==> src/rtl/dbus_initiator.sv <==
// Data-bus initiator: takes one register command at a time, drives one peripheral request
// and returns its response. Define DBUS_INIT_TIMEOUT_EN to bound the wait for an ack.

typedef struct packed {
    logic [31:0] addr;
    logic [31:0] w_data;
    logic        w_en;
    logic        req;
} type_dbus2peri_s;

typedef struct packed {
    logic [31:0] r_data;
    logic        ack;
} type_peri2dbus_s;

module dbus_initiator #(
    parameter int unsigned NUM_PERI    = 4,
    parameter int unsigned IDX_LSB     = 8,
    parameter int unsigned IDX_W       = 4,
    parameter int unsigned TIMEOUT_CYC = 16
) (
    input  logic                clk,
    input  logic                rst_n,
    input  logic                cmd_valid_i,
    output logic                cmd_ready_o,
    input  logic [31:0]         cmd_addr_i,
    input  logic                cmd_we_i,
    input  logic [31:0]         cmd_wdata_i,
    output logic                rsp_valid_o,
    input  logic                rsp_ready_i,
    output logic [31:0]         rsp_rdata_o,
    output logic                rsp_err_o,
    output logic [NUM_PERI-1:0] peri_sel_o,
    output type_dbus2peri_s     dbus2peri_o,
    input  type_peri2dbus_s     peri2dbus_i [NUM_PERI]
);

    if (NUM_PERI < 1 || NUM_PERI > 16 || TIMEOUT_CYC < 1) begin : g_param_check
        $error("dbus_initiator: NUM_PERI must be 1..16 and TIMEOUT_CYC >= 1");
    end

    typedef enum logic [1:0] {StIdle, StReq, StResp} state_e;

    state_e              state_q, state_d;
    logic                cmd_ready_q, cmd_ready_d;
    logic                rsp_valid_q, rsp_valid_d;
    logic [31:0]         rsp_rdata_q, rsp_rdata_d;
    logic                rsp_err_q, rsp_err_d;
    logic [NUM_PERI-1:0] peri_sel_q, peri_sel_d;
    type_dbus2peri_s     bus_q, bus_d;

    logic [IDX_W-1:0]    cmd_idx;
    logic                idx_ok;
    logic [31:0]         cmd_offset;
    logic                sel_ack;
    logic [31:0]         sel_rdata;
    logic                timed_out;

    assign cmd_idx    = cmd_addr_i[IDX_LSB +: IDX_W];
    assign idx_ok     = 32'(cmd_idx) < NUM_PERI;
    assign cmd_offset = cmd_addr_i & ((32'd1 << IDX_LSB) - 32'd1);

    // Select is one-hot, so OR-reduction picks only the addressed responder.
    always_comb begin
        sel_ack   = 1'b0;
        sel_rdata = '0;
        for (int unsigned i = 0; i < NUM_PERI; i++) begin
            if (peri_sel_q[i]) begin
                sel_ack   = sel_ack | peri2dbus_i[i].ack;
                sel_rdata = sel_rdata | peri2dbus_i[i].r_data;
            end
        end
    end

`ifdef DBUS_INIT_TIMEOUT_EN
    localparam int unsigned CntW = $clog2(TIMEOUT_CYC + 1);

    logic [CntW-1:0] cnt_q, cnt_d;

    // Counter holds the number of ack-less REQ cycles already completed.
    assign timed_out = (cnt_q == CntW'(TIMEOUT_CYC - 1));

    always_comb begin
        cnt_d = cnt_q;
        if (state_q == StIdle) begin
            cnt_d = '0;
        end else if (state_q == StReq && !sel_ack) begin
            cnt_d = cnt_q + 1'b1;
        end
    end

    always_ff @(posedge clk or negedge rst_n) begin
        if (!rst_n) begin
            cnt_q <= '0;
        end else begin
            cnt_q <= cnt_d;
        end
    end
`else
    assign timed_out = 1'b0;
`endif

    always_comb begin
        state_d     = state_q;
        cmd_ready_d = cmd_ready_q;
        rsp_valid_d = rsp_valid_q;
        rsp_rdata_d = rsp_rdata_q;
        rsp_err_d   = rsp_err_q;
        peri_sel_d  = peri_sel_q;
        bus_d       = bus_q;

        unique case (state_q)
            StIdle: begin
                if (cmd_valid_i && cmd_ready_q) begin
                    cmd_ready_d = 1'b0;
                    if (idx_ok) begin
                        state_d = StReq;
                        for (int unsigned i = 0; i < NUM_PERI; i++) begin
                            peri_sel_d[i] = (cmd_idx == IDX_W'(i));
                        end
                        bus_d.addr   = cmd_offset;
                        bus_d.w_data = cmd_we_i ? cmd_wdata_i : 32'h0;
                        bus_d.w_en   = cmd_we_i;
                        bus_d.req    = 1'b1;
                    end else begin
                        state_d     = StResp;
                        rsp_valid_d = 1'b1;
                        rsp_err_d   = 1'b1;
                        rsp_rdata_d = '0;
                    end
                end
            end
            StReq: begin
                if (sel_ack || timed_out) begin
                    state_d     = StResp;
                    rsp_valid_d = 1'b1;
                    rsp_err_d   = ~sel_ack;
                    rsp_rdata_d = (sel_ack && !bus_q.w_en) ? sel_rdata : 32'h0;
                    peri_sel_d  = '0;
                    bus_d       = '0;
                end
            end
            StResp: begin
                if (rsp_ready_i) begin
                    state_d     = StIdle;
                    rsp_valid_d = 1'b0;
                    cmd_ready_d = 1'b1;
                end
            end
            default: state_d = StIdle;
        endcase
    end

    always_ff @(posedge clk or negedge rst_n) begin
        if (!rst_n) begin
            state_q     <= StIdle;
            cmd_ready_q <= 1'b1;
            rsp_valid_q <= 1'b0;
            rsp_rdata_q <= '0;
            rsp_err_q   <= 1'b0;
            peri_sel_q  <= '0;
            bus_q       <= '0;
        end else begin
            state_q     <= state_d;
            cmd_ready_q <= cmd_ready_d;
            rsp_valid_q <= rsp_valid_d;
            rsp_rdata_q <= rsp_rdata_d;
            rsp_err_q   <= rsp_err_d;
            peri_sel_q  <= peri_sel_d;
            bus_q       <= bus_d;
        end
    end

    assign cmd_ready_o = cmd_ready_q;
    assign rsp_valid_o = rsp_valid_q;
    assign rsp_rdata_o = rsp_rdata_q;
    assign rsp_err_o   = rsp_err_q;
    assign peri_sel_o  = peri_sel_q;
    assign dbus2peri_o = bus_q;

endmodule

==> config.mk <==
export PLATFORM = ihp-sg13g2
export DESIGN_NAME = dbus_initiator
export DESIGN_NICKNAME = d
export VERILOG_FILES = /design/src/rtl/dbus_initiator.sv
export SDC_FILE = /design/constraint.sdc
export NUM_CORES = 1
export LEC_CHECK = 0
export ABC_CLOCK_PERIOD_IN_PS = 1310
export BUFFER_PORTS_ARGS = -buffer_cell sg13g2_buf_2
export CAP_MARGIN = 0
export CORE_UTILIZATION = 32
export CTS_CLUSTER_DIAMETER = 30
export DETAILED_ROUTE_END_ITERATION = 8
export SYNTH_ARGS = -nofsm -noshare
export SYNTH_HDL_FRONTEND = slang
export SYNTH_SLANG_ARGS = --single-unit
==> constraint.sdc <==
create_clock -name clk -period 1.31 [get_ports clk]
set_input_delay 0 -clock clk [delete_from_list [all_inputs] [get_ports clk]]
set_output_delay 0 -clock clk [all_outputs]
set_load 0.03 [all_outputs]
==> Word level (Yosys, flattened, before mapping) <==
Cells that the tools add are included.
{ "classes": {"n_lt_le_gt_ge": 1, "n_eq_ne": 10, "mux": 37, "bitwise_logic": 7, "n_reduce_logical": 13} }
{ "op_table": {"columns": ["operator", "count"], "rows": [
  ["$mux 32", 9],
  ["$mux 66", 3],
  ["$pmux 66 s2", 1],
  ["$or 32x32->32", 3],
  ["$pmux 32 s2", 1],
  ["$mux 4", 3],
  ["$mux 1", 11],
  ["$ne 2x2->1 const B", 5],
  ["$eq 4x2->1 const B", 2],
  ["$mux 2", 4],
  ["$pmux 4 s2", 1],
  ["$reduce_and 4->1", 2],
  ["$pmux 2 s3", 1],
  ["$reduce_and 3->1", 2],
  ["$reduce_and 5->1", 1],
  ["$eq 4x1->1 const B", 1],
  ["$logic_not 4->1", 1],
  ["$lt 4x3->1 const B", 1],
  ["$pmux 1 s2", 2],
  ["$reduce_bool 2->1", 2],
  ["$or 1x1->1", 3],
  ["$pmux 1 s3", 1],
  ["$reduce_bool 3->1", 1],
  ["$eq 2x1->1 const B", 1],
  ["5 further kinds", 6]
]} }
{ "totals": {"register_bits": 107, "elab_cells": 78} }

==> Logic depth before layout (Yosys ltp) <==
Gate-level depths: netlist of the first run.
{ "depth": {"ltp_word": 11, "mapped_depth": 7, "ltp_nobuf": 4} }

==> Worst setup path after synthesis of the first run <==
OpenSTA, ideal clock, no wires.
{ "synth_path": {"kind": "register to register", "from": "register peri_sel_q[2] (netlist: peri_sel_o[2])", "to": "register rsp_rdata_q[0] (netlist: rsp_rdata_o[0])", "setup_time_ps": 127, "t_arrival_ps": 983, "t_required_ps": 1183, "setup_slack_ps": 200, "path_stages_with_launch": 8, "synth_period_minus_slack_ps": 1110, "path_cell_list": "dfrbpq_1 -> buf_2 -> a22oi_1 -> a21o_1 -> or2_1 -> buf_2 -> buf_2 -> o21ai_1"} }
{ "synth_between": {"elab_chain_len": 7, "elab_cells_between_ends": 12, "classes_between": "eq/ne (1); mux (7); bitwise (2); reduce/logical (2)"} }
{ "synth_rtl": {"columns": ["element", "line", "source"], "rows": [
  ["start: declaration", "49", "logic [NUM_PERI-1:0] peri_sel_q, peri_sel_d;"],
  ["start signal: assignment", "169", "peri_sel_q <= peri_sel_d;"],
  ["$mux 1", "68", "if (peri_sel_q[i]) begin"],
  ["$or 1x1->1", "69", "sel_ack = sel_ack | peri2dbus_i[i].ack;"],
  ["$mux 1", "68", null],
  ["$logic_and 1x1->1", "138", "rsp_rdata_d = (sel_ack && !bus_q.w_en) ? sel_rdata : 32'h0;"],
  ["$mux 32", "138", null],
  ["$mux 32", "134", "if (sel_ack || timed_out) begin"],
  ["$pmux 32 s2", "112", "unique case (state_q)"],
  ["end signal: assignment", "167", "rsp_rdata_q <= rsp_rdata_d;"],
  ["end: declaration", "47", "logic [31:0] rsp_rdata_q, rsp_rdata_d;"]
]} }
Parallel ways exist; a longest one is shown, timed or not. The select of a mux whose other input is x is not followed.
A chain may end at the register's enable or synchronous reset.

==> Worst setup path after layout of the first run <==
{ "layout_path": {"from": "register state_q[0]", "to": "register state_q[0]"} }
{ "layout_between": {"elab_chain_len": 3, "elab_cells_between_ends": 8, "classes_between": "eq/ne (5); mux (1); reduce/logical (2)"} }
{ "layout_rtl": {"columns": ["element", "line", "source"], "rows": [
  ["start: declaration", "44", "state_e state_q, state_d;"],
  ["start signal: assignment", "156", "state_q <= StIdle;"],
  ["start signal: assignment", "164", "state_q <= state_d;"],
  ["$eq 2x1->1 (tied with other cells)", "112", null],
  ["$ne 2x2->1 (no line)", null, null],
  ["$reduce_and 3->1 (no line)", null, null]
]} }
Parallel ways exist; a longest one is shown, timed or not.

==> impl_metrics.yaml, run 1 <==
global_routing:
  grt_usage_pct: 9.293
  gr-usage-metal3_pct: 12.36
  grt_pass1_wl_mm: 37.15
  grt_max_degree: 17
  metal4_usage_pct: 0.3622
  antenna_found_initial: 0
  grt_remaining_overflow: 0
  grt_pass1_vias: 4958
  busiest_layer: "Metal2"
  metal2_usage_pct: 26.12
drt:
  drc: 0
  drt_wl_total_mm: 25.44
  via_count: 4784
  drt_pass1_iterations: 4
  drt_iter0_drc: 267
  final_antenna_net_count: 0
  wl_per_cell_um: 29.31
  vias_per_cell: 5.512
finish:
  drive_gt1_share_pct: 37.67
  diodes: 0
  num-nets-final: 1058
  areaGrowthSynthToFinish_pct: 59.54
  nFillCells: 1342
  multi_input_area_mm2: 0.002758
  layout.area.seq_mm2: 0.004066
setup_path:
  cp_slowest_cell: "dlygate4sd3_1"
  worstSetupEndpointType: "register"
  worstReg2RegStart: "state_q[0]"
  r2r_setup_slack_ps: 80
  crit_type: "register to register"
  rr_worst_depth: 5
  timing.rr.end: "state_q[0]"
  cp_cell_sequence: "nand2b_2, or3_2, buf_2, o21ai_1, dlygate4sd3_1"
  critPathRequiredTime_ps: 1480
  crit_fanout: 8
  cp_data_arrival_time_ps: 1400
  worst_path_largest_cell_delay_ps: 380
  cp-start-kind: "register"
sta:
  skew_ps: 4.723
  setup_viol: 0
  fin_crit_sh_pct: 93.65
  final_hold_viol_count: 0
  period_minus_slack_ps: 1227
  rsz0062_at_grt: "no"
  fmax_mhz: 815.1
  fin_tns_setup_ps: 0
  slew_viol_final: 0
  worstMarginPinSlew_ps: 269.5
  drv_fanout: 1
  slew_headroom_pct: 89.25
placed_design:
  buffer_ports.inserted: 261
  place.gp.congestion: 0.5856
  hpwl_mm: 20.25
die:
  num_io_pins: 306
  die-area_mm2: 0.03579
  fp.coreArea_mm2: 0.02322
  start_util_pct: 32.75
  die_h_um: 189.2
  tap_cells: 0
  die_w_um: 189.2
  rows: 40
yosys:
  synth_common_cells: "83 x dfrbpq_1, 78 x o21ai_1, 66 x a22oi_1, 43 x inv_1, 43 x nand3_1"
  synth_top_area_share_pct: 53.48
  ys_warn_count: 1
  netlist_top_cells_area: "dfrbpq_1 53%, a22oi_1 9.4%, o21ai_1 9.3%"
  yosysMostFrequentCell: "dfrbpq_1"
  ys_seq_area_share_pct: 53.48
  post_synth.cell_area_avg_um2: 16.15
  synth_cell_types: 24
  synthCells: 471
  syn_area_mm2: 0.007606
  synth_top_flop_cell: "dfrbpq_1"
  ys_seq_elements: 83
  synth_area_leader_cell: "dfrbpq_1"
cts:
  insertion_delay_ps: 290
  cts_sinks: 83
  cts_buffers: 17
  htreeDepth: 4
  root_buffer: "buf_8"
  postCtsSetupBuffers: 0
  cts_tree: "built"
  clock_path_buffers: 2
  clk_pin_slew_ps: 30
run_status:
  violations: "max-fanout violations"
  status: "complete, but fails checks"
power_and_ir_drop:
  power_density_mw_per_mm2: 933.5
  leakage_nw: 785.9
  ir_worst_vdd_mv: 13.70
  p_total_mw: 11.33
flow_run:
  max-cap-violations: 0
worst_hold_path:
  min_from: "peri2dbus_i[11]"
  holdPathStages: 4
  hold_path_class: "input port to register"
  min_to: "rsp_rdata_o[10]"
-- critical path, delay by kind of cell (launching register included) --
family / cells / cell delay, ps
buffers and inverters: 2 / 510
and+or+nand+nor: 2 / 350
DFF: 1 / 190
AOI/OAI and AO/OA: 1 / 50
-- area by class of cell --
class / instances / area share [%]
Tie cell: 24 / 1.435
Clock inverter: 13 / 0.5831
Sequential cell: 83 / 33.51
Timing Repair Buffer: 407 / 33.64
Multi-Input combinational cell: 281 / 22.73
Inverter: 43 / 1.929
Clock buffer: 17 / 6.175
-- flip-flops by register name, summed over array words and instances, names as in the netlist --
name and cells:
dbus2peri_o 42, rsp_rdata_o 32, peri_sel_o 4, state_q 2, cmd_ready_o 1, rsp_err_o 1
rsp_valid_o 1
-- cells in the final DEF (no fill, tap or decap) --
cell type        n
a21o_1           4
a21o_2           1
a21oi_1          2
a22oi_1         66
and2_1          35
buf_1           64
buf_16          16
buf_2          274
buf_8            2
dfrbpq_1        83
dlygate4sd2_1    1
dlygate4sd3_1   67
inv_1           56
nand2_1          7
nand2_2         30
nand2b_1         4
nand2b_2         1
nand3_1         43
nand3b_1         1
nor2_1           1
nor2b_1          1
nor3_1           2
nor4_2           1
o21ai_1         78
or2_1            2
or2_2            1
or3_2            1
tielo           24
-- power by group --
| group | total, mW | switching (mW) | internal (mW) |
|---|---|---|---|
| clock | 2.69 | 0.839 | 1.85 |
| combinational | 3.49 | 2.13 | 1.36 |
| sequential | 5.15 | 0.334 | 4.81 |
| total | 11.3 | 3.30 | 8.03 |
-- layer usage --
| layer | wire [um] | vias to the layer above |
|---|---|---|
| Metal1 | - | 2434 |
| Metal2 | 14900 | 2204 |
| Metal3 | 9461 | 146 |
| Metal4 | 1087 | 0 |
| Metal5 | 0 | - |
-- through the flow --
stage | hold slack [ps] | instances | cell area [um^2] | setup WS (ps) | util, %
6_report | 12.53 | 868 | 12130 | 83.23 | 52.25
5_1_grt | 0.2084 | 868 | 12130 | 8.570 | 52.25
4_1_cts | 0.3824 | 863 | 12040 | 14.73 | 51.84
3_5_place_dp | 162.6 | 770 | 10190 | 70.89 | 43.88
3_3_place_gp | 158.2 | 770 | 10190 | 150.6 | 43.88
2_1_floorplan | 80.73 | 494 | 7773 | 200.2 | -
-- what timing repair did --
action | 4_1_cts | 5_1_grt
resized for setup | 0 | 9
endpoints found under the setup margin | 0 | 20
endpoints found under the hold margin | 61 | 3
hold buffers | 63 | 5
-- how the worst max path moves through the flow --
stage | from | endpoint | slack [ps] | cells past startpoint
2_1_floorplan | peri_sel_o[2] | rsp_rdata_o[0] | 200 | 7
3_3_place_gp | peri_sel_o[0] | rsp_rdata_o[13] | 150 | 6
3_5_place_dp | state_q[1] | rsp_rdata_o[18] | 70 | 6
4_1_cts | peri_sel_o[1] | state_q[0] | 10 | 5
5_1_grt | state_q[0] | state_q[0] | 9 | 5
6_report | state_q[0] | state_q[0] | 80 | 5
-- cells by family after synthesis --
kind of cell    share of synthesized area [%]
buf+inv                                 10.24
compound gates                          19.80
simple gates                            16.39
other cells                           0.09545
flops                                   53.48
Power figures use the tool's default switching activity.
==> inputs of run 2 (changes only) <==
--- a/config.mk
+++ b/config.mk
@@ -8,9 +8,11 @@
 export ABC_CLOCK_PERIOD_IN_PS = 1310
 export BUFFER_PORTS_ARGS = -buffer_cell sg13g2_buf_2
 export CAP_MARGIN = 0
+export CORE_MARGIN = 22
 export CORE_UTILIZATION = 32
 export CTS_CLUSTER_DIAMETER = 30
 export DETAILED_ROUTE_END_ITERATION = 8
+export SKIP_CTS_REPAIR_TIMING = 1
 export SYNTH_ARGS = -nofsm -noshare
 export SYNTH_HDL_FRONTEND = slang
 export SYNTH_SLANG_ARGS = --single-unit
==> impl_metrics.yaml, run 2 (synthesized netlist as in run 1, its figures left out) <==
worst_hold_path:
  min_to: "rsp_rdata_o[8]"
  hold_path_class: "input port to register"
  min_from: "peri2dbus_i[75]"
  holdPathStages: 4
setup_path:
  cp-start-kind: "register"
  crit_type: "register to output pin"
  critPathRequiredTime_ps: 1310
  cp_data_arrival_time_ps: 1220
  r2r_setup_slack_ps: 100
  worstReg2RegStart: "peri_sel_o[3]"
  rr_worst_depth: 7
  worstSetupEndpointType: "output pin"
  timing.rr.end: "dbus2peri_o[18]"
  crit_fanout: 8
drt:
  final_antenna_net_count: 0
  drt_iter0_drc: 290
  drt_pass1_iterations: 4
  drc: 0
  via_count: 4740
  wl_per_cell_um: 30.95
  vias_per_cell: 5.616
  drt_wl_total_mm: 26.12
global_routing:
  grt_pass1_wl_mm: 36.01
  grt_pass1_vias: 4651
  grt_max_degree: 17
  grt_remaining_overflow: 0
  grt_usage_pct: 8.371
  antenna_found_initial: 0
sta:
  drv_fanout: 1
  period_minus_slack_ps: 1224
  hold_slack_ps: 4.124
  fmax_mhz: 817.2
  fin_tns_setup_ps: 0
  setup_viol: 0
  rsz0062_at_grt: "no"
  final_hold_viol_count: 0
  skew_ps: 10.72
  fin_crit_sh_pct: 93.42
  slew_headroom_pct: 88.87
  worstMarginPinSlew_ps: 279.0
  slew_viol_final: 0
finish:
  drive_gt1_share_pct: 38.39
  num-nets-final: 1034
  areaGrowthSynthToFinish_pct: 55.27
  diodes: 0
  layout_commonest_cell: "buf_2"
  finish.utilization_pct: 50.69
  largest_register_ffs: 42
  layout_common_cells: "269 x buf_2, 83 x dfrbpq_1, 78 x o21ai_1"
cts:
  cts_tree: "built"
  htreeDepth: 4
  cts_buffers: 17
  cts_sinks: 83
  clk_pin_slew_ps: 30
  root_buffer: "buf_8"
  clock_path_buffers: 2
  insertion_delay_ps: 300
die:
  die_h_um: 198.2
  die_w_um: 198.2
  start_util_pct: 32.65
  rows: 40
  die-area_mm2: 0.03927
  tap_cells: 0
  fp.coreArea_mm2: 0.02330
  num_io_pins: 306
placed_design:
  place.gp.congestion: 0.5927
  hpwl_mm: 21.50
  buffer_ports.inserted: 261
run_status:
  status: "complete, but fails checks"
  violations: "max-fanout violations"
power_and_ir_drop:
  ir_worst_vdd_mv: 7.610
  power_density_mw_per_mm2: 955.8
  leakage_nw: 812.5
flow_run:
  max-cap-violations: 0
-- run 2: worst max path at each step --
stage | startpoint | end | slack (ps) | depth (start not counted)
6_report | peri_sel_o[2] | peri_sel_o[2] | 90 | 4
5_1_grt | peri_sel_o[3] | dbus2peri_o[18] | 10 | 7
4_1_cts | peri_sel_o[3] | dbus2peri_o[24] | -30 | 7
3_5_place_dp | peri_sel_o[3] | dbus2peri_o[24] | -30 | 7
3_3_place_gp | state_q[0] | dbus2peri_o[8] | 140 | 6
2_1_floorplan | peri_sel_o[2] | rsp_rdata_o[0] | 200 | 7
-- run 2: final cells by class --
class | count | area (um^2)
inverters | 43 | 234.1
fillers | 1336 | 11490
flip-flops and latches | 83 | 4066
repair buffers | 383 | 3759
clock buffers | 17 | 749.3
multi-input cells | 281 | 2756
clock inverters | 13 | 70.76
tie cells | 24 | 174.2
-- run 2: metal layers --
metal	vias up	wire length, um	global-route usage, %
Metal1	2380	-	-
Metal4	0	1049	0.3298
Metal2	2219	14730	22.27
Metal5	-	0	0
Metal3	141	10340	12.11
-- run 2: stage by stage --
step                area [um^2]  setup WS (ps)  power (mW)  std cells
floorplan                  7773          200.2       7.086        494
global placement          10160          140.5       8.466        762
detailed placement        10160         -32.48       8.534        763
CTS                       10980         -34.87       11.26        793
global route              11810          14.10       11.79        844
finish                    11810          86.23       11.29        844
-- run 2: critical path, cell delays in order (launching register included) --
cell and delay (ps):
dfrbpq_1 180, buf_1 180, buf_1 200, buf_1 200, buf_2 170
-- run 2: where the power goes --
group | switching (mW) | total (mW) | internal [mW]
clock | 0.823 | 2.68 | 1.86
combinational | 2.13 | 3.46 | 1.33
sequential | 0.335 | 5.15 | 4.81
==> inputs of run 3 (changes only) <==
--- a/config.mk
+++ b/config.mk
@@ -5,7 +5,7 @@
 export SDC_FILE = /design/constraint.sdc
 export NUM_CORES = 1
 export LEC_CHECK = 0
-export ABC_CLOCK_PERIOD_IN_PS = 1310
+export ABC_CLOCK_PERIOD_IN_PS = 1110
 export BUFFER_PORTS_ARGS = -buffer_cell sg13g2_buf_2
 export CAP_MARGIN = 0
 export CORE_MARGIN = 22
==> constraint.sdc (replaced) <==
create_clock -name clk -period 1.11 [get_ports clk]
set_input_delay 0.222 -clock clk [delete_from_list [all_inputs] [get_ports clk]]
set_output_delay 0.222 -clock clk [all_outputs]
set_load 0.03 [all_outputs]
==> impl_metrics.yaml, run 3 (synthesized netlist as in run 1, its figures left out) <==
setup_path:
  crit_fanout: 8
  worstSetupEndpointType: "output pin"
  critPathRequiredTime_ps: 890
  cp-start-kind: "register"
  worstReg2RegStart: "peri_sel_o[0]"
  critical_path.startpoint: "peri_sel_o[1]"
  cp_data_arrival_time_ps: 840
  crit_type: "register to output pin"
global_routing:
  grt_pass1_wl_mm: 36.58
  metal4_usage_pct: 0.2161
  antenna_found_initial: 0
  busiest_layer: "Metal2"
  grt_usage_pct: 8.516
  grt_pass1_vias: 4740
  gr-usage-metal3_pct: 12.56
  metal2_usage_pct: 22.46
  grt_remaining_overflow: 0
  grt_max_degree: 17
cts:
  root_buffer: "buf_8"
  cts_tree: "built"
  clk_pin_slew_ps: 30
  clock_path_buffers: 2
  cts_buffers: 17
  cts_sinks: 83
  insertion_delay_ps: 300
  htreeDepth: 4
drt:
  via_count: 4554
  final_antenna_net_count: 0
  drc: 0
  vias_per_cell: 5.643
  drt_pass1_iterations: 4
  drt_wl_total_mm: 25.47
  drt_iter0_drc: 199
  wl_per_cell_um: 31.56
finish:
  layout_common_cells: "275 x buf_2, 81 x dfrbpq_1, 78 x o21ai_1"
  drive_gt1_share_pct: 45.35
  diodes: 0
  nFillCells: 1367
  multi_input_area_mm2: 0.002758
  num-nets-final: 997
  finish.utilization_pct: 49.52
  largest_register_ffs: 42
  areaGrowthSynthToFinish_pct: 51.69
  stdcell_area_mm2: 0.01154
  final_cells: 807
  layout_commonest_cell: "buf_2"
  layout.area.seq_mm2: 0.004070
power_and_ir_drop:
  leakage_nw: 823.7
  ir_worst_vdd_mv: 11.29
  p_total_mw: 13.46
  p_switching_mw: 3.916
  pwr-share-seq_pct: 45.0
  power_density_mw_per_mm2: 1166
  cell_internal_pwr_mw: 9.541
  swShare_pct: 29.10
  combinationalPowerShare_pct: 31.3
  clock_power_share_pct: 23.7
die:
  die_h_um: 198.2
  die_w_um: 198.2
  fp.coreArea_mm2: 0.02330
  num_io_pins: 306
  rows: 40
  tap_cells: 0
  start_util_pct: 32.65
  die-area_mm2: 0.03927
sta:
  slew_viol_final: 0
  period_minus_slack_ps: 1058
  final_hold_viol_count: 0
  drv_fanout: 1
  hold_slack_ps: 84.25
  fin_tns_setup_ps: 0
  fin_crit_sh_pct: 95.31
  setup_viol: 0
  worst_slack_ps: 52.08
  worstMarginPinSlew_ps: 238.0
  skew_ps: 5.150
  fmax_mhz: 945.3
  slew_headroom_pct: 90.51
placed_design:
  buffer_ports.inserted: 261
  placed_cell_area_mm2: 0.01051
  pre_cts_ws_ps: -75.33
  place_inst: 773
  place.gp.congestion: 0.5960
  hpwl_mm: 21.60
run_status:
  violations: "max-fanout violations"
  status: "complete, but fails checks"
flow_run:
  max-cap-violations: 0
worst_hold_path:
  min_from: "cmd_wdata_i[21]"
  hold_path_class: "input port to register"
run 3: cell types whose count changed in the layout (fill, tap and decap cells not counted):
| cell | before | now |
|---|---|---|
| or2_2 | 0 | 1 |
| buf_16 | 16 | 17 |
| dfrbpq_1 | 83 | 81 |
| dlygate4sd3_1 | 49 | 0 |
| buf_4 | 2 | 17 |
| buf_1 | 61 | 34 |
| dfrbpq_2 | 0 | 2 |
| buf_2 | 269 | 275 |
| buf_8 | 3 | 20 |
| or2_1 | 3 | 2 |
run 3: layer usage:
metal | wire [um] | vias to the layer above
Metal5 | 0 | -
Metal4 | 758 | 0
Metal3 | 10350 | 127
Metal2 | 14360 | 2112
Metal1 | - | 2315
run 3: critical path, stage by stage (launching register included):
cell	delay [ps]
dfrbpq_1	190
buf_4	130
buf_4	120
buf_4	110
run 3: layout make-up:
| class | count | area share [%] |
|---|---|---|
| sequential | 83 | 35.27 |
| inverter | 43 | 2.029 |
| clock buffer | 17 | 6.495 |
| clock inverter | 13 | 0.6133 |
| tie | 24 | 1.510 |
| multi-input combinational | 281 | 23.90 |
| timing repair buffer | 346 | 30.18 |
run 3: worst paths after layout:
kind,endpoint,slack [ps],cells past startpoint
max reg2reg,rsp_rdata_o[18],60,6
min,dbus2peri_o[23],80,3
min reg2reg,rsp_rdata_o[12],280,2
min in group asynchronous,rsp_rdata_o[4],190,1
max in group asynchronous,rsp_rdata_o[0],610,2
max,peri_sel_o[1],50,3
run 3: power by group through the flow:
stage | logic (mW) | registers [mW] | clock network [mW]
6_report | 4.21 | 6.06 | 3.19
5_1_grt | 4.52 | 6.15 | 3.38
4_1_cts | 4.06 | 6.06 | 3.26
3_5_place_dp | 4.06 | 6.08 | 0
3_3_place_gp | 4.00 | 6.06 | 0
2_1_floorplan | 1.26 | 7.10 | 0
